[src/rtl/i2c_slave_pkg.sv]
// i2c_slave_pkg: shared state type, byte width and pointer width helper for the I2C slave
package i2c_slave_pkg;
  localparam int I2C_BYTE_W = 8;
  typedef enum logic [3:0] {
    IDLE, ADDR, ADDR_ACK, PTR, PTR_ACK, WDATA, WDATA_ACK, RDATA, RDATA_ACK, IGNORE
  } slave_state_t;
  function automatic int ptr_w(input int depth);
    return $clog2(depth);
  endfunction
endpackage

[src/rtl/i2c_bus_sync.sv]
// i2c_bus_sync: synchronizes scl/sda and detects SCL edges plus START/STOP conditions
module i2c_bus_sync #(
  parameter int SYNC_STAGES = 2
) (
  input  logic clk_i,
  input  logic rst_n_i,
  input  logic scl_i,
  input  logic sda_i,
  output logic scl_rise,
  output logic scl_fall,
  output logic sda_s,
  output logic start_det,
  output logic stop_det
);
  logic [SYNC_STAGES-1:0] scl_q, sda_q;
  logic scl_s, scl_h, sda_h;
  // Resets to the idle-bus level so leaving reset never fakes an edge
  always_ff @(posedge clk_i or negedge rst_n_i) begin
    if (!rst_n_i) begin
      scl_q <= '1;
      sda_q <= '1;
      scl_h <= 1'b1;
      sda_h <= 1'b1;
    end else begin
      scl_q <= {scl_q[SYNC_STAGES-2:0], scl_i};
      sda_q <= {sda_q[SYNC_STAGES-2:0], sda_i};
      scl_h <= scl_s;
      sda_h <= sda_s;
    end
  end
  assign scl_s     = scl_q[SYNC_STAGES-1];
  assign sda_s     = sda_q[SYNC_STAGES-1];
  assign scl_rise  = scl_s & ~scl_h;
  assign scl_fall  = ~scl_s & scl_h;
  assign start_det = scl_s & scl_h & sda_h & ~sda_s;
  assign stop_det  = scl_s & scl_h & ~sda_h & sda_s;
endmodule

[src/rtl/i2c_slave_regfile.sv]
// i2c_slave_regfile: I2C slave exposing a byte register file with an auto-incrementing pointer
module i2c_slave_regfile
  import i2c_slave_pkg::*;
#(
  parameter logic [6:0] SLAVE_ADDR  = 7'h22,
  parameter int         DEPTH       = 16,
  parameter int         DATA_WIDTH  = 8,
  parameter int         SYNC_STAGES = 2,
  localparam int        PTR_W       = ptr_w(DEPTH)
) (
  input  logic                  clk_i,
  input  logic                  rst_n_i,
  input  logic                  scl_i,
  input  logic                  sda_i,
  output logic                  sda_o,
  output logic                  busy_o,
  output logic                  wr_stb_o,
  output logic [PTR_W-1:0]      wr_idx_o,
  output logic [DATA_WIDTH-1:0] wr_dat_o
);
  logic scl_rise, scl_fall, sda_s, start_det, stop_det;
  slave_state_t state;
  logic [2:0] bit_cnt;
  logic [I2C_BYTE_W-1:0] shreg, rx_byte;
  logic [PTR_W-1:0] ptr;
  logic rw, ack_phase, byte_done;
  logic [DATA_WIDTH-1:0] regs [DEPTH];

  i2c_bus_sync #(.SYNC_STAGES(SYNC_STAGES)) u_sync (
    .clk_i    (clk_i),
    .rst_n_i  (rst_n_i),
    .scl_i    (scl_i),
    .sda_i    (sda_i),
    .scl_rise (scl_rise),
    .scl_fall (scl_fall),
    .sda_s    (sda_s),
    .start_det(start_det),
    .stop_det (stop_det)
  );

  assign rx_byte   = {shreg[6:0], sda_s};
  assign byte_done = scl_rise && bit_cnt == 3'd7;

  // Protocol FSM: the shift register doubles as receive and transmit buffer; bit_cnt counts SCL rises
  always_ff @(posedge clk_i or negedge rst_n_i) begin
    if (!rst_n_i) begin
      state     <= IDLE;
      bit_cnt   <= '0;
      shreg     <= '0;
      ptr       <= '0;
      rw        <= 1'b0;
      ack_phase <= 1'b0;
      sda_o     <= 1'b1;
      busy_o    <= 1'b0;
      wr_stb_o  <= 1'b0;
      wr_idx_o  <= '0;
      wr_dat_o  <= '0;
      for (int i = 0; i < DEPTH; i++) regs[i] <= '0;
    end else begin
      wr_stb_o <= 1'b0;
      if (scl_rise) begin
        shreg   <= rx_byte;
        bit_cnt <= bit_cnt + 3'd1;
      end
      if (start_det) begin
        state     <= ADDR;
        bit_cnt   <= '0;
        sda_o     <= 1'b1;
        busy_o    <= 1'b0;
        ack_phase <= 1'b0;
      end else if (stop_det) begin
        state     <= IDLE;
        sda_o     <= 1'b1;
        busy_o    <= 1'b0;
        ack_phase <= 1'b0;
      end else begin
        case (state)
          ADDR: if (byte_done) begin
            state  <= rx_byte[7:1] == SLAVE_ADDR ? ADDR_ACK : IGNORE;
            busy_o <= rx_byte[7:1] == SLAVE_ADDR;
            rw     <= rx_byte[0];
          end
          PTR: if (byte_done) begin
            ptr   <= rx_byte[PTR_W-1:0];
            state <= PTR_ACK;
          end
          WDATA: if (byte_done) begin
            regs[ptr] <= rx_byte;
            wr_stb_o  <= 1'b1;
            wr_idx_o  <= ptr;
            wr_dat_o  <= rx_byte;
            ptr       <= ptr + 1'b1;
            state     <= WDATA_ACK;
          end
          ADDR_ACK, PTR_ACK, WDATA_ACK: if (scl_fall) begin
            ack_phase <= ~ack_phase;
            if (!ack_phase) sda_o <= 1'b0;
            else begin
              bit_cnt <= '0;
              shreg   <= regs[ptr];
              sda_o   <= state == ADDR_ACK && rw ? regs[ptr][7] : 1'b1;
              state   <= state != ADDR_ACK ? WDATA : rw ? RDATA : PTR;
            end
          end
          RDATA: if (scl_fall) begin
            sda_o <= bit_cnt == '0 ? 1'b1 : shreg[7];
            if (bit_cnt == '0) state <= RDATA_ACK;
          end
          RDATA_ACK: if (scl_rise) begin
            ptr <= ptr + 1'b1;
            if (sda_s) state <= IGNORE;
            else ack_phase <= 1'b1;
          end else if (scl_fall && ack_phase) begin
            ack_phase <= 1'b0;
            bit_cnt   <= '0;
            shreg     <= regs[ptr];
            sda_o     <= regs[ptr][7];
            state     <= RDATA;
          end
          default: ;
        endcase
      end
    end
  end
endmodule
[config.mk]
export PLATFORM = ihp-sg13g2
export DESIGN_NAME = i2c_slave_regfile
export DESIGN_NICKNAME = d
export VERILOG_FILES = /design/src/rtl/i2c_slave_pkg.sv /design/src/rtl/i2c_bus_sync.sv /design/src/rtl/i2c_slave_regfile.sv
export SDC_FILE = /design/constraint.sdc
export NUM_CORES = 1
export LEC_CHECK = 0
export ABC_CLOCK_PERIOD_IN_PS = 1900
export BUFFER_PORTS_ARGS = -buffer_cell sg13g2_buf_2
export CORE_UTILIZATION = 45
export DETAILED_ROUTE_END_ITERATION = 10
export HOLD_SLACK_MARGIN = 0.06
export PLACE_DENSITY = 0.71
export SLEW_MARGIN = 20
export SYNTH_ARGS = -nofsm -noshare
export SYNTH_HDL_FRONTEND = slang
export SYNTH_HIERARCHICAL = 1
export SYNTH_SLANG_ARGS = --single-unit
[constraint.sdc]
create_clock -name clk_i -period 1.9 [get_ports clk_i]
set_input_delay 0.38 -clock clk_i [delete_from_list [all_inputs] [get_ports clk_i]]
set_output_delay 0.38 -clock clk_i [all_outputs]
set_load 0.01 [all_outputs]
# Word-level counts from Yosys, hierarchy flattened
# Index checks and enable logic that the tools add are counted.
# classes
n_addsub,2
magnitude_cmp,2
eq_ne,26
n_mux,67
n_bitwise,15
reduce_logical,19
# ops
operator,count
$bwmux 128,1
$mux 8,10
$mux 4,16
$ne 4x4->1 const B,9
$bmux 8 s4,1
$demux 8 s4,1
$mux 3,9
$pmux 4 s6,1
$mux 1,23
$eq 4x3->1 const B,4
$pmux 8 s2,1
$pmux 4 s3,1
$reduce_and 4->1,3
$ne 5x5->1 const B,2
$reduce_and 10->1,1
$reduce_bool 3->1,3
$eq 4x2->1 const B,2
$reduce_bool 8->1,1
$and 1x1->1,7
$eq 7x6->1 const B,1
$not 1->1,7
$ne 2x2->1 const B,3
$pmux 3 s2,1
$reduce_and 6->1,1
other kinds (19),22
# totals
reg_bits,170
input_bits,4
out_inout_bits,15
elab_cells,162

# Depth between registers and ports, before layout
# Gate-level depths: netlist of the first run.
# depth
word_depth,10
depth_mapped,10
ltp_nobuf,8

# Cells and area by module
# The synthesis of the first run kept the hierarchy.
# by_module_without_submodules
mod,n_inst,cells_each,area_per_inst_um2,seq_area_each_um2
i2c_slave_regfile,1,617,14563.9,8034.2
i2c_bus_sync,1,14,381.0,293.9

# Worst setup path after synthesis of the first run
# Ideal clock, no wire load.
# synth_path
kind,register -> register
startpoint,register u_sync.scl_h
endpoint,register regs[10] (netlist name)
setup_ns,0.122
t_arrival_ns,1.331
t_required_ns,1.778
setup_slack_ns,0.447
path_stages_with_launch,11
n_path_buf,2
period_less_slack_ns,1.453
cell_sequence,dfrbpq_1 nor2b_1 nand4_1 nor2_2 nand3_1 buf_4 inv_4 and3_2 nor2b_2 buf_8 mux2_1
# synth_via
word_cells_on_any_way,11
cone_classes,bitwise (9); reduce/logical (2)
# synth_rtl
item,line_no,source
"start, declared",i2c_bus_sync.sv:16,"logic scl_s, scl_h, sda_h;"
"start signal, assigned",i2c_bus_sync.sv:27,scl_h <= scl_s;
$not 1->1,i2c_bus_sync.sv:33,assign scl_rise = scl_s & ~scl_h;
$and 1x1->1,i2c_bus_sync.sv:33,
via scl_rise,i2c_slave_regfile.sv:21,"logic scl_rise, scl_fall, sda_s, start_det, stop_det;"
$logic_and 1x1->1,i2c_slave_regfile.sv:42,assign byte_done = scl_rise && bit_cnt == 3'd7;
$reduce_and 4->1 (no source line),--,
"end signal, assigned by index",i2c_slave_regfile.sv:88,regs[ptr] <= rx_byte;
"end, declared",i2c_slave_regfile.sv:27,logic [DATA_WIDTH-1:0] regs [DEPTH];
# The timed path passes the listed nets, and every way through them passes these cells.
# A chain may end at the register's enable or synchronous reset.

# Final worst setup path of the first run
# layout_path
startpoint,register u_sync.scl_h
endpoint,register shreg[4]
# layout_via
elab_chain_cells,8
word_cells_on_any_way,17
cone_classes,mux (8); bitwise (8); reduce/logical (1)
# layout_lines
item,line_no,source
$not 1->1 *,i2c_bus_sync.sv:33,
$and 1x1->1 *,i2c_bus_sync.sv:33,
via scl_rise,i2c_slave_regfile.sv:21,
$mux 8,i2c_slave_regfile.sv:61,if (scl_rise) begin
"$mux 8, on equally long branches","i2c_slave_regfile.sv:113, i2c_slave_regfile.sv:97",
"$mux 8, on equally long branches","i2c_slave_regfile.sv:109, i2c_slave_regfile.sv:95",
$pmux 8 s2,i2c_slave_regfile.sv:77,case (state)
$mux 8,i2c_slave_regfile.sv:71,end else if (stop_det) begin
$mux 8 *,i2c_slave_regfile.sv:65,if (start_det) begin
"end signal, assigned",i2c_slave_regfile.sv:62,shreg <= rx_byte;
"end signal, assigned",i2c_slave_regfile.sv:100,shreg <= regs[ptr];
"end signal, assigned",i2c_slave_regfile.sv:116,shreg <= regs[ptr];
"end, declared",i2c_slave_regfile.sv:24,"logic [I2C_BYTE_W-1:0] shreg, rx_byte;"
# Mark *: on every way through the listed nets, which the timed path passes. The rest lies on a longest branch.

==> reports/summary.txt, run 1 <==
Routed WL - 25900 microns
Slowest Stage Delay on Critical Path - 0.33 ns
Initial DRT Pass Iterations - 4
main combinational cell family by area after synthesis - multiplexers
clk sinks - 170
Area growth syn-to-layout - 13.8%
worst path required time - 2.14 ns
Post-Syn Nets - 635
number of cells on the critical path - 8
Tapcells - 0
Simple-Gate Fraction of Synth Area - 7.71%
final setup violation count - 0
sequential area share after synthesis - 55.7%
commonest non-fill, non-tap cells in the layout - dfrbpq_1 (170), mux2_1 (143), buf_1 (95), mux4_1 (40), buf_8 (36)
Reg clk slew, reported paths - 0.03 ns
Slowest cell on crit path - nand2_1
fill cell count - 1642
Setup WS post-layout - 0.236 ns
cell area after layout - 17000 sq um
row count - 47
multiplexer area fraction after synthesis - 27.6%
root buffer cell - buf_8
PostCTS Resize Cnt - 0
crit path DAT - 1.90 ns
CTS buffer count - 49
Worst setup EP type - flip-flop
gp weighted congestion - 0.473
xor/xnor share of the synthesized area - 0%
Slew @ Worst Pin - 0.406 ns
Cells after Synth - 631
Die Wd - 217 microns
cells on worst reg2reg path - 8
mapped cell area - 14900 sq um
Fmax achieved - 0.601 GHz
dpl hpwl - 18900 microns
DR DRC count - 0
Avg WL per Cell - 34.3 microns
post-synth cell types - 34
core area - 32300 sq um
RSZ-0062 raised after global routing - false
Die Area - 47200 sq um
CP Max Fanout - 8
ranking of synthesized cells by area - dfrbpq_1 (56%), mux2_1 (17%), mux4_1 (10%)
first-pass GRT wire length - 40800 microns
vias - 5286
cell mode on critical path - buf_1
CP bufs+invs - 3
most common cell after layout, fill and taps aside - dfrbpq_1
placed cells - 693
failing checks - fanout limit
Rel. slew slack - 83.8%
num ports - 19
fin crit share - 87.6%
Post-Route Setup TNS - 0 ns
worst vdd ir - 0.00631 V
post-synth top area share - 55.7%
htree depth - 5
pins over their fanout limit - 1
switching fraction of total power - 20.9%
Clock Skews - 0.0192 ns
Yosys warning total - 4
post-synthesis register bit count - 170
largest area contributor in the netlist - dfrbpq_1
Power Density - 654 nW/um^2
Seq pwr share - 47.1%
antenna viol nets, final - 0
share of post-route cells with drive strength above 1 - 12.5%
kind of cell adding the most delay to the critical path - buffers and inverters
GR Util All Layers - 7.41%
final total power - 11.1 mW
clock group share of total power - 33.1%
Max Slew Vio Count - 0
CTS max path bufs - 3
Initial Util - 46.2%
final cell count without fillers - 754
hold path depth - 2
nets - 750
critical path startpoint category - flip-flop
complex-gate fraction of the synthesized area - 4.76%
crit path cell chain - nor2b_1, buf_1, buf_1, o21ai_1, nand2_1, buf_2, nor2_1, a21oi_1
Leak - 1080 nW
TritonCTS clock tree - built
number of global-route vias before repair - 5787
port bufs - 18
Crit Path Category - reg2reg
hold slack - 0.116 ns
initial antenna violation count - 0
Vias per Instance - 7.01
Clock Latency Late Sink - 0.38 ns
Hold Path Class - in2reg
max-cap violations - 0
Area after DPL - 15400 sq um
P_int - 8.79 mW
combinational share of power - 19.8%
Core Util, Final - 52.6%
largest net degree at the start of global routing - 17
final hold vios - 0
outcome - finished, violations left
Synth Area per Inst - 23.7 sq um
fin crit period - 1.66 ns
dpl ws - 0.118 ns
P_sw - 2.32 mW
initial DRC count - 278
n_diodes - 0
Overflow after GRT - 0
die extent in y - 217 microns
## cell families after synthesis
logic type	after synthesis
buf+inv	77
mux	183
compound gates	74
flops	170
simple gates	127
## per-layer routing
layer   share of wire [%]  GRT usage [%]  vias up  wire [microns]
Metal1                  -              -     2689               -
Metal2                 51           17.5     2515           13200
Metal3                 47           12.6       82           12200
Metal4                2.0         0.0465        0             508
Metal5                  0              0        -               0
## layout make-up
| type | instances | area [sq um] | share of cell area, % |
|---|---|---|---|
| repair buffers | 129 | 1060 | 6.25 |
| flip-flops and latches | 170 | 8330 | 49.0 |
| clock buffers | 49 | 1500 | 8.84 |
| inverters | 12 | 74.4 | 0.437 |
| clock inverters | 10 | 54.4 | 0.320 |
| multi-input cells | 384 | 5980 | 35.2 |
## sequential cells by signal (all words and copies together), names as in the netlist, 2 cells and up
register and cells:
state 4, regs 128, u_sync/scl_q 2, wr_idx_o 4
bit_cnt 3, shreg 8, u_sync/sda_q 2, wr_dat_o 8
ptr 4
## Yosys cell counts (all sizes together)
master,n
nor2,27
nand2,27
nand3,8
nand2b,8
dfrbpq,170
and2,3
a21o,3
nor2b,20
nor4,2
mux2,143
nand3b,6
or4,1
and3,2
a22oi,7
nand4,3
a21oi,36
buf,65
nor3,12
or3,3
mux4,40
or2,5
a221oi,2
inv,12
o21ai,26
## final timing paths
check	startpoint	endpoint	slack (ns)
min reg2reg	u_sync/scl_q[0]	u_sync/scl_q[1]	0.19
min in group asynchronous	rst_n_i	regs[53]	0.45
max in group asynchronous	rst_n_i	regs[19]	1.05
max reg2reg	u_sync/scl_h	shreg[4]	0.24
min	sda_i	u_sync/sda_q[0]	0.12
max	u_sync/scl_h	shreg[4]	0.24
## timing repair
action,in CTS,in global routing
setup buffers,0,2
hold buffers,0,0
setup endpoints to repair,0,63
## power groups by stage
stage | Clock, mW | Sequential (mW) | Combinational [mW]
3_3_place_gp | 0 | 5.27 | 2.13
4_1_cts | 3.69 | 5.23 | 2.18
5_1_grt | 3.87 | 5.25 | 2.35
6_report | 3.68 | 5.23 | 2.20
2_1_floorplan | 0 | 5.15 | 1.81
3_5_place_dp | 0 | 5.27 | 2.17
Power figures use the tool's default switching activity.
==> inputs of run 2 (changes only) <==
--- a/config.mk
+++ b/config.mk
@@ -7,6 +7,7 @@
 export LEC_CHECK = 0
 export ABC_CLOCK_PERIOD_IN_PS = 1900
 export BUFFER_PORTS_ARGS = -buffer_cell sg13g2_buf_2
+export CORE_MARGIN = 24
 export CORE_UTILIZATION = 45
 export DETAILED_ROUTE_END_ITERATION = 10
 export HOLD_SLACK_MARGIN = 0.06
@@ -14,5 +15,4 @@
 export SLEW_MARGIN = 20
 export SYNTH_ARGS = -nofsm -noshare
 export SYNTH_HDL_FRONTEND = slang
-export SYNTH_HIERARCHICAL = 1
 export SYNTH_SLANG_ARGS = --single-unit
==> reports/summary.txt, run 2 <==
Hold-fix buffers, CTS - 0
Initial DRT Pass Iterations - 4
P_int - 8.81 mW
Overflow after GRT - 0
worst path required time - 2.15 ns
most common cell after layout, fill and taps aside - dfrbpq_1
RSZ-0062 raised after global routing - false
largest registers - regs x128, shreg x8, wr_dat_o x8
Post-Syn Nets - 663
post-synth top area share - 56.0%
Seq pwr share - 47.5%
antenna viol nets, final - 0
Rel. slew slack - 82.3%
area of the multi-input gates - 5860 sq um
first-pass GRT wire length - 42200 microns
HP Start - scl_i
Die Wd - 230 microns
num ports - 19
Yosys warning total - 1
sequential area share after synthesis - 56.0%
gp weighted congestion - 0.480
Tapcells - 0
Reg clk slew, reported paths - 0.03 ns
fill cell count - 1682
Critical R2R Launch - ptr[0]
Initial Util - 46.1%
dpl hpwl - 20000 microns
pins over their fanout limit - 1
Slew @ Worst Pin - 0.445 ns
Die Area - 52800 sq um
htree depth - 5
combinational share of power - 19.7%
port bufs - 18
Area after DPL - 15300 sq um
max-cap violations - 0
nets - 777
Worst setup EP type - flip-flop
CTS buffer count - 49
vias - 5629
core area - 32200 sq um
Avg WL per Cell - 34.9 microns
Post-CTS Setup Repair Bufs - 0
worst vdd ir - 0.0126 V
mapped cell area - 14900 sq um
commonest non-fill, non-tap cells in the layout - dfrbpq_1 (170), mux2_1 (117), buf_1 (98), nand2_1 (60), o21ai_1 (54)
Power Density - 668 nW/um^2
Crit Path Category - reg2reg
Vias per Instance - 7.21
DR DRC count - 0
initial antenna violation count - 0
synth cell count leaders - dfrbpq_1 (170), mux2_1 (117), nand2_1 (60)
Leak - 1080 nW
Area growth syn-to-layout - 13.1%
fin crit share - 84.0%
CTS max path bufs - 3
Max Slew Vio Count - 0
fin crit period - 1.60 ns
post-synthesis register bit count - 170
final hold vios - 0
P_sw - 2.42 mW
TritonCTS clock tree - built
number of global-route vias before repair - 5931
leading register cell type out of synthesis - dfrbpq_1
Post-Route Setup TNS - 0 ns
Hold Path Class - in2reg
Cells after Synth - 659
cell area after layout - 16800 sq um
die extent in y - 230 microns
Largest register FFs - 128
GR Util All Layers - 6.99%
ranking of synthesized cells by area - dfrbpq_1 (56%), mux2_1 (14%), mux4_1 (9.0%)
Clock Skews - 0.00857 ns
Synth Area per Inst - 22.6 sq um
PostCTS Resize Cnt - 0
initial DRC count - 327
final setup violation count - 0
n_diodes - 0
Setup crit start - ptr[0]
clk sinks - 170
share of post-route cells with drive strength above 1 - 11.3%
crit path DAT - 1.84 ns
top-count cell post-synth - dfrbpq_1
clock group share of total power - 32.9%
Fmax achieved - 0.627 GHz
register area - 8330 sq um
root buffer cell - buf_8
row count - 47
switching fraction of total power - 21.5%
largest area contributor in the netlist - dfrbpq_1
outcome - finished, violations left
largest net degree at the start of global routing - 17
Clock Latency Late Sink - 0.37 ns
Routed WL - 27200 microns
critical path startpoint category - flip-flop
Top reg by flops - regs
CP Max Fanout - 8
failing checks - fanout limit
post-synth cell types - 35
run 2: cell type report:
class,count,share of cell area (%)
flip-flops and latches,170,49.5
clock buffers,49,8.95
multi-input cells,414,34.8
repair buffers,128,6.00
inverters,10,0.335
clock inverters,10,0.324
run 2: cell families (layout without fill, tap and decap cells):
group	after synthesis	after routing	synth area share [%]
DFF	170	170	56.0
and+or+nand+nor	159	159	9.41
AOI/OAI and AO/OA	97	97	6.15
muxes	152	152	23.3
buffers and inverters	75	197	4.58
xor gates and xnor gates	6	6	0.586
run 2: worst max-delay path, cell delays in order, from the launching register on:
cell,delay (ns)
dfrbpq_1,0.28
buf_2,0.26
buf_1,0.31
mux4_1,0.32
mux2_1,0.14
a21oi_1,0.10
o21ai_1,0.06
run 2: metrics by stage:
step / hold WS, ns / total power [mW] / setup WS [ns] / instances / utilization, %
6_report: 0.120 / 11.2 / 0.305 / 781 / 52.1
5_1_grt: 0.0876 / 11.6 / 0.213 / 781 / 52.1
4_1_cts: 0.0945 / 11.2 / 0.312 / 781 / 52.1
3_5_place_dp: 0.189 / 7.56 / 0.334 / 722 / 47.3
3_3_place_gp: 0.190 / 7.50 / 0.337 / 722 / 47.3
2_1_floorplan: 0.184 / 7.09 / 0.615 / 659 / -
run 2: power groups by stage:
stage	clock [mW]	sequential, mW	combinational (mW)
floorplan	0	5.24	1.86
global placement	0	5.35	2.15
detailed placement	0	5.36	2.20
CTS	3.72	5.33	2.20
global route	3.89	5.35	2.34
finish	3.69	5.33	2.21
run 2: path summary, 6_finish.rpt:
kind / cells after the start / slack (ns) / endpoint
min in group asynchronous: 1 / 0.23 / regs[98]
max in group asynchronous: 4 / 1.06 / state[0]
min reg2reg: 0 / 0.20 / u_sync.sda_q[1]
max: 6 / 0.30 / shreg[6]
max reg2reg: 6 / 0.30 / shreg[6]
min: 2 / 0.12 / u_sync.scl_q[0]
run 2: layer usage:
| metal | GRT usage, % | wire length [microns] | part of all wire (%) |
|---|---|---|---|
| Metal2 | 16.8 | 13900 | 51 |
| Metal4 | 0.302 | 861 | 3.2 |
| Metal5 | 0 | 2 | 0.0073 |
| Metal3 | 11.4 | 12500 | 46 |
==> inputs of run 3 (changes only) <==
--- a/config.mk
+++ b/config.mk
@@ -5,13 +5,13 @@
 export SDC_FILE = /design/constraint.sdc
 export NUM_CORES = 1
 export LEC_CHECK = 0
-export ABC_CLOCK_PERIOD_IN_PS = 1900
+export ABC_CLOCK_PERIOD_IN_PS = 1400
 export BUFFER_PORTS_ARGS = -buffer_cell sg13g2_buf_2
 export CORE_MARGIN = 24
 export CORE_UTILIZATION = 45
 export DETAILED_ROUTE_END_ITERATION = 10
 export HOLD_SLACK_MARGIN = 0.06
-export PLACE_DENSITY = 0.71
+export PLACE_DENSITY = 0.73
 export SLEW_MARGIN = 20
 export SYNTH_ARGS = -nofsm -noshare
 export SYNTH_HDL_FRONTEND = slang
==> constraint.sdc (replaced) <==
create_clock -name clk_i -period 1.4 [get_ports clk_i]
set_input_delay 0.28 -clock clk_i [delete_from_list [all_inputs] [get_ports clk_i]]
set_output_delay 0.28 -clock clk_i [all_outputs]
set_load 0.01 [all_outputs]
==> reports/summary.txt, run 3 (synthesis gave the netlist of run 2 again) <==
CTS buffer count - 49
DR DRC count - 0
initial DRC count - 360
Worst setup EP type - flip-flop
Leak - 1060 nW
critical path startpoint category - flip-flop
root buffer cell - buf_8
Clock Skews - 0.00754 ns
fin crit period - 1.41 ns
Max Slew Vio Count - 0
die extent in y - 230 microns
num ports - 19
Setup WS post-layout - -0.0133 ns
final cell count without fillers - 831
Vias per Instance - 7.09
Seq pwr share - 46.8%
Slowest Stage Delay on Critical Path - 0.20 ns
Post-Route Setup TNS - -0.0265 ns
core area - 32200 sq um
Initial DRT Pass Iterations - 4
Setup crit start - bit_cnt[0]
Critical R2R Launch - bit_cnt[0]
commonest non-fill, non-tap cells in the layout - dfrbpq_1 (166), mux2_1 (117), buf_1 (110), o21ai_1 (54), nand2_1 (53)
Tapcells - 0
worst vdd ir - 0.0148 V
Largest register FFs - 128
port bufs - 18
hold slack - 0.195 ns
Power Density - 885 nW/um^2
most common cell after layout, fill and taps aside - dfrbpq_1
Die Wd - 230 microns
combinational share of power - 20.9%
worst reg2reg setup slack - -0.01 ns
Rel. slew slack - 88.5%
RSZ-0062 raised after global routing - true
vias - 5891
dpl ws - -0.0351 ns
cells on worst reg2reg path - 9
GR Util All Layers - 6.98%
Overflow after GRT - 0
TritonCTS clock tree - built
Slew @ Worst Pin - 0.289 ns
cell mode on critical path - buf_1
Hold Path Class - in2async
switching fraction of total power - 21.9%
Critical Path End - regs[121]
gp weighted congestion - 0.485
Initial Util - 46.1%
Top reg by flops - regs
Fmax achieved - 0.708 GHz
nets - 827
Routed WL - 27800 microns
Crit Path Category - reg2reg
placed cells - 748
final hold vios - 0
dpl hpwl - 19900 microns
clock group share of total power - 32.3%
Avg WL per Cell - 33.4 microns
failing checks - fanout limit, setup timing
P_int - 12.1 mW
final setup violation count - 3
clk sinks - 170
share of post-route cells with drive strength above 1 - 17.0%
kind of cell adding the most delay to the critical path - simple AND/OR/NAND/NOR gates
n_diodes - 0
RR Endpoint - regs[121]
initial antenna violation count - 0
Slowest cell on crit path - or2_2
worst path required time - 1.64 ns
max-cap violations - 0
largest registers - regs x128, shreg x8, wr_dat_o x8
number of cells on the critical path - 9
Area after DPL - 15600 sq um
Die Area - 52800 sq um
htree depth - 5
CTS max path bufs - 3
row count - 47
largest net degree at the start of global routing - 17
Clock Latency Late Sink - 0.37 ns
crit path cell chain - nand3_1, or2_2, nor4_2, buf_2, buf_1, nand2_2, buf_8, buf_1, o21ai_1
number of global-route vias before repair - 6098
antenna viol nets, final - 0
CP Max Fanout - 8
Reg clk slew, reported paths - 0.03 ns
Area growth syn-to-layout - 17.8%
fin crit share - 101%
outcome - finished, violations left
cell area after layout - 17500 sq um
crit path DAT - 1.65 ns
first-pass GRT wire length - 42600 microns
CP bufs+invs - 4
pins over their fanout limit - 1
P_sw - 3.39 mW
==> run 3: changes by cell type in the layout (fill, tap and decap cells not counted), sizes merged <==
cell,delta
buf,+48
dlygate4sd3,+2
==> run 3: worst min path at each step <==
stage / start / endpoint / slack, ns / cells past startpoint
floorplan: u_sync.scl_q[0] / u_sync.scl_q[1] / 0.18 / 0
global placement: u_sync.sda_q[0] / u_sync.sda_q[1] / 0.19 / 0
detailed placement: u_sync.sda_q[0] / u_sync.sda_q[1] / 0.19 / 0
CTS: rst_n_i / wr_dat_o[3] / 0.18 / 1
global route: rst_n_i / wr_dat_o[3] / 0.17 / 1
finish: rst_n_i / wr_dat_o[3] / 0.20 / 1
==> run 3: final cells by class <==
class                           count  area [sq um]
Clock buffer                       49          1500
Clock inverter                     10          54.4
Fill cell                        1591         14700
Inverter                           10          58.1
Multi-Input combinational cell    414          5910
Sequential cell                   170          8340
Timing Repair Buffer              178          1650
==> run 3: worst reg2reg max path: cells and delay by family (launching register included) <==
| kind | cells | stage delay, ns |
|---|---|---|
| DFF | 1 | 0.19 |
| AOI/OAI and AO/OA | 1 | 0.08 |
| and+or+nand+nor | 4 | 0.60 |
| buffers and inverters | 4 | 0.43 |
==> run 3: power by group through the flow <==
stage	combinational (mW)	clock, mW	sequential (mW)
detailed placement	3.13	0	7.28
global placement	3.05	0	7.27
global route	3.42	5.26	7.28
floorplan	2.52	0	7.11
CTS	3.16	5.03	7.23
finish	3.24	5.01	7.25
==> run 3: per-layer routing <==
layer	global-route usage [%]	up-vias	wire [microns]
Metal1	-	2868	-
Metal5	0	-	28
Metal3	11.2	199	12000
Metal4	0.360	9	1260
Metal2	17.0	2815	14500
==> run 3: timing repair <==
action,in CTS,in global routing
gates resized for setup,5,39
pin swaps,4,5
setup buffers,7,16
endpoints found under the setup margin,45,117
hold endpoints to repair,2,0
hold buffers,2,0
==> run 3: stage by stage <==
step | power (mW) | utilization, %
floorplan | 9.63 | -
global placement | 10.3 | 48.2
detailed placement | 10.4 | 48.3
CTS | 15.4 | 53.4
global route | 16.0 | 54.3
finish | 15.5 | 54.3
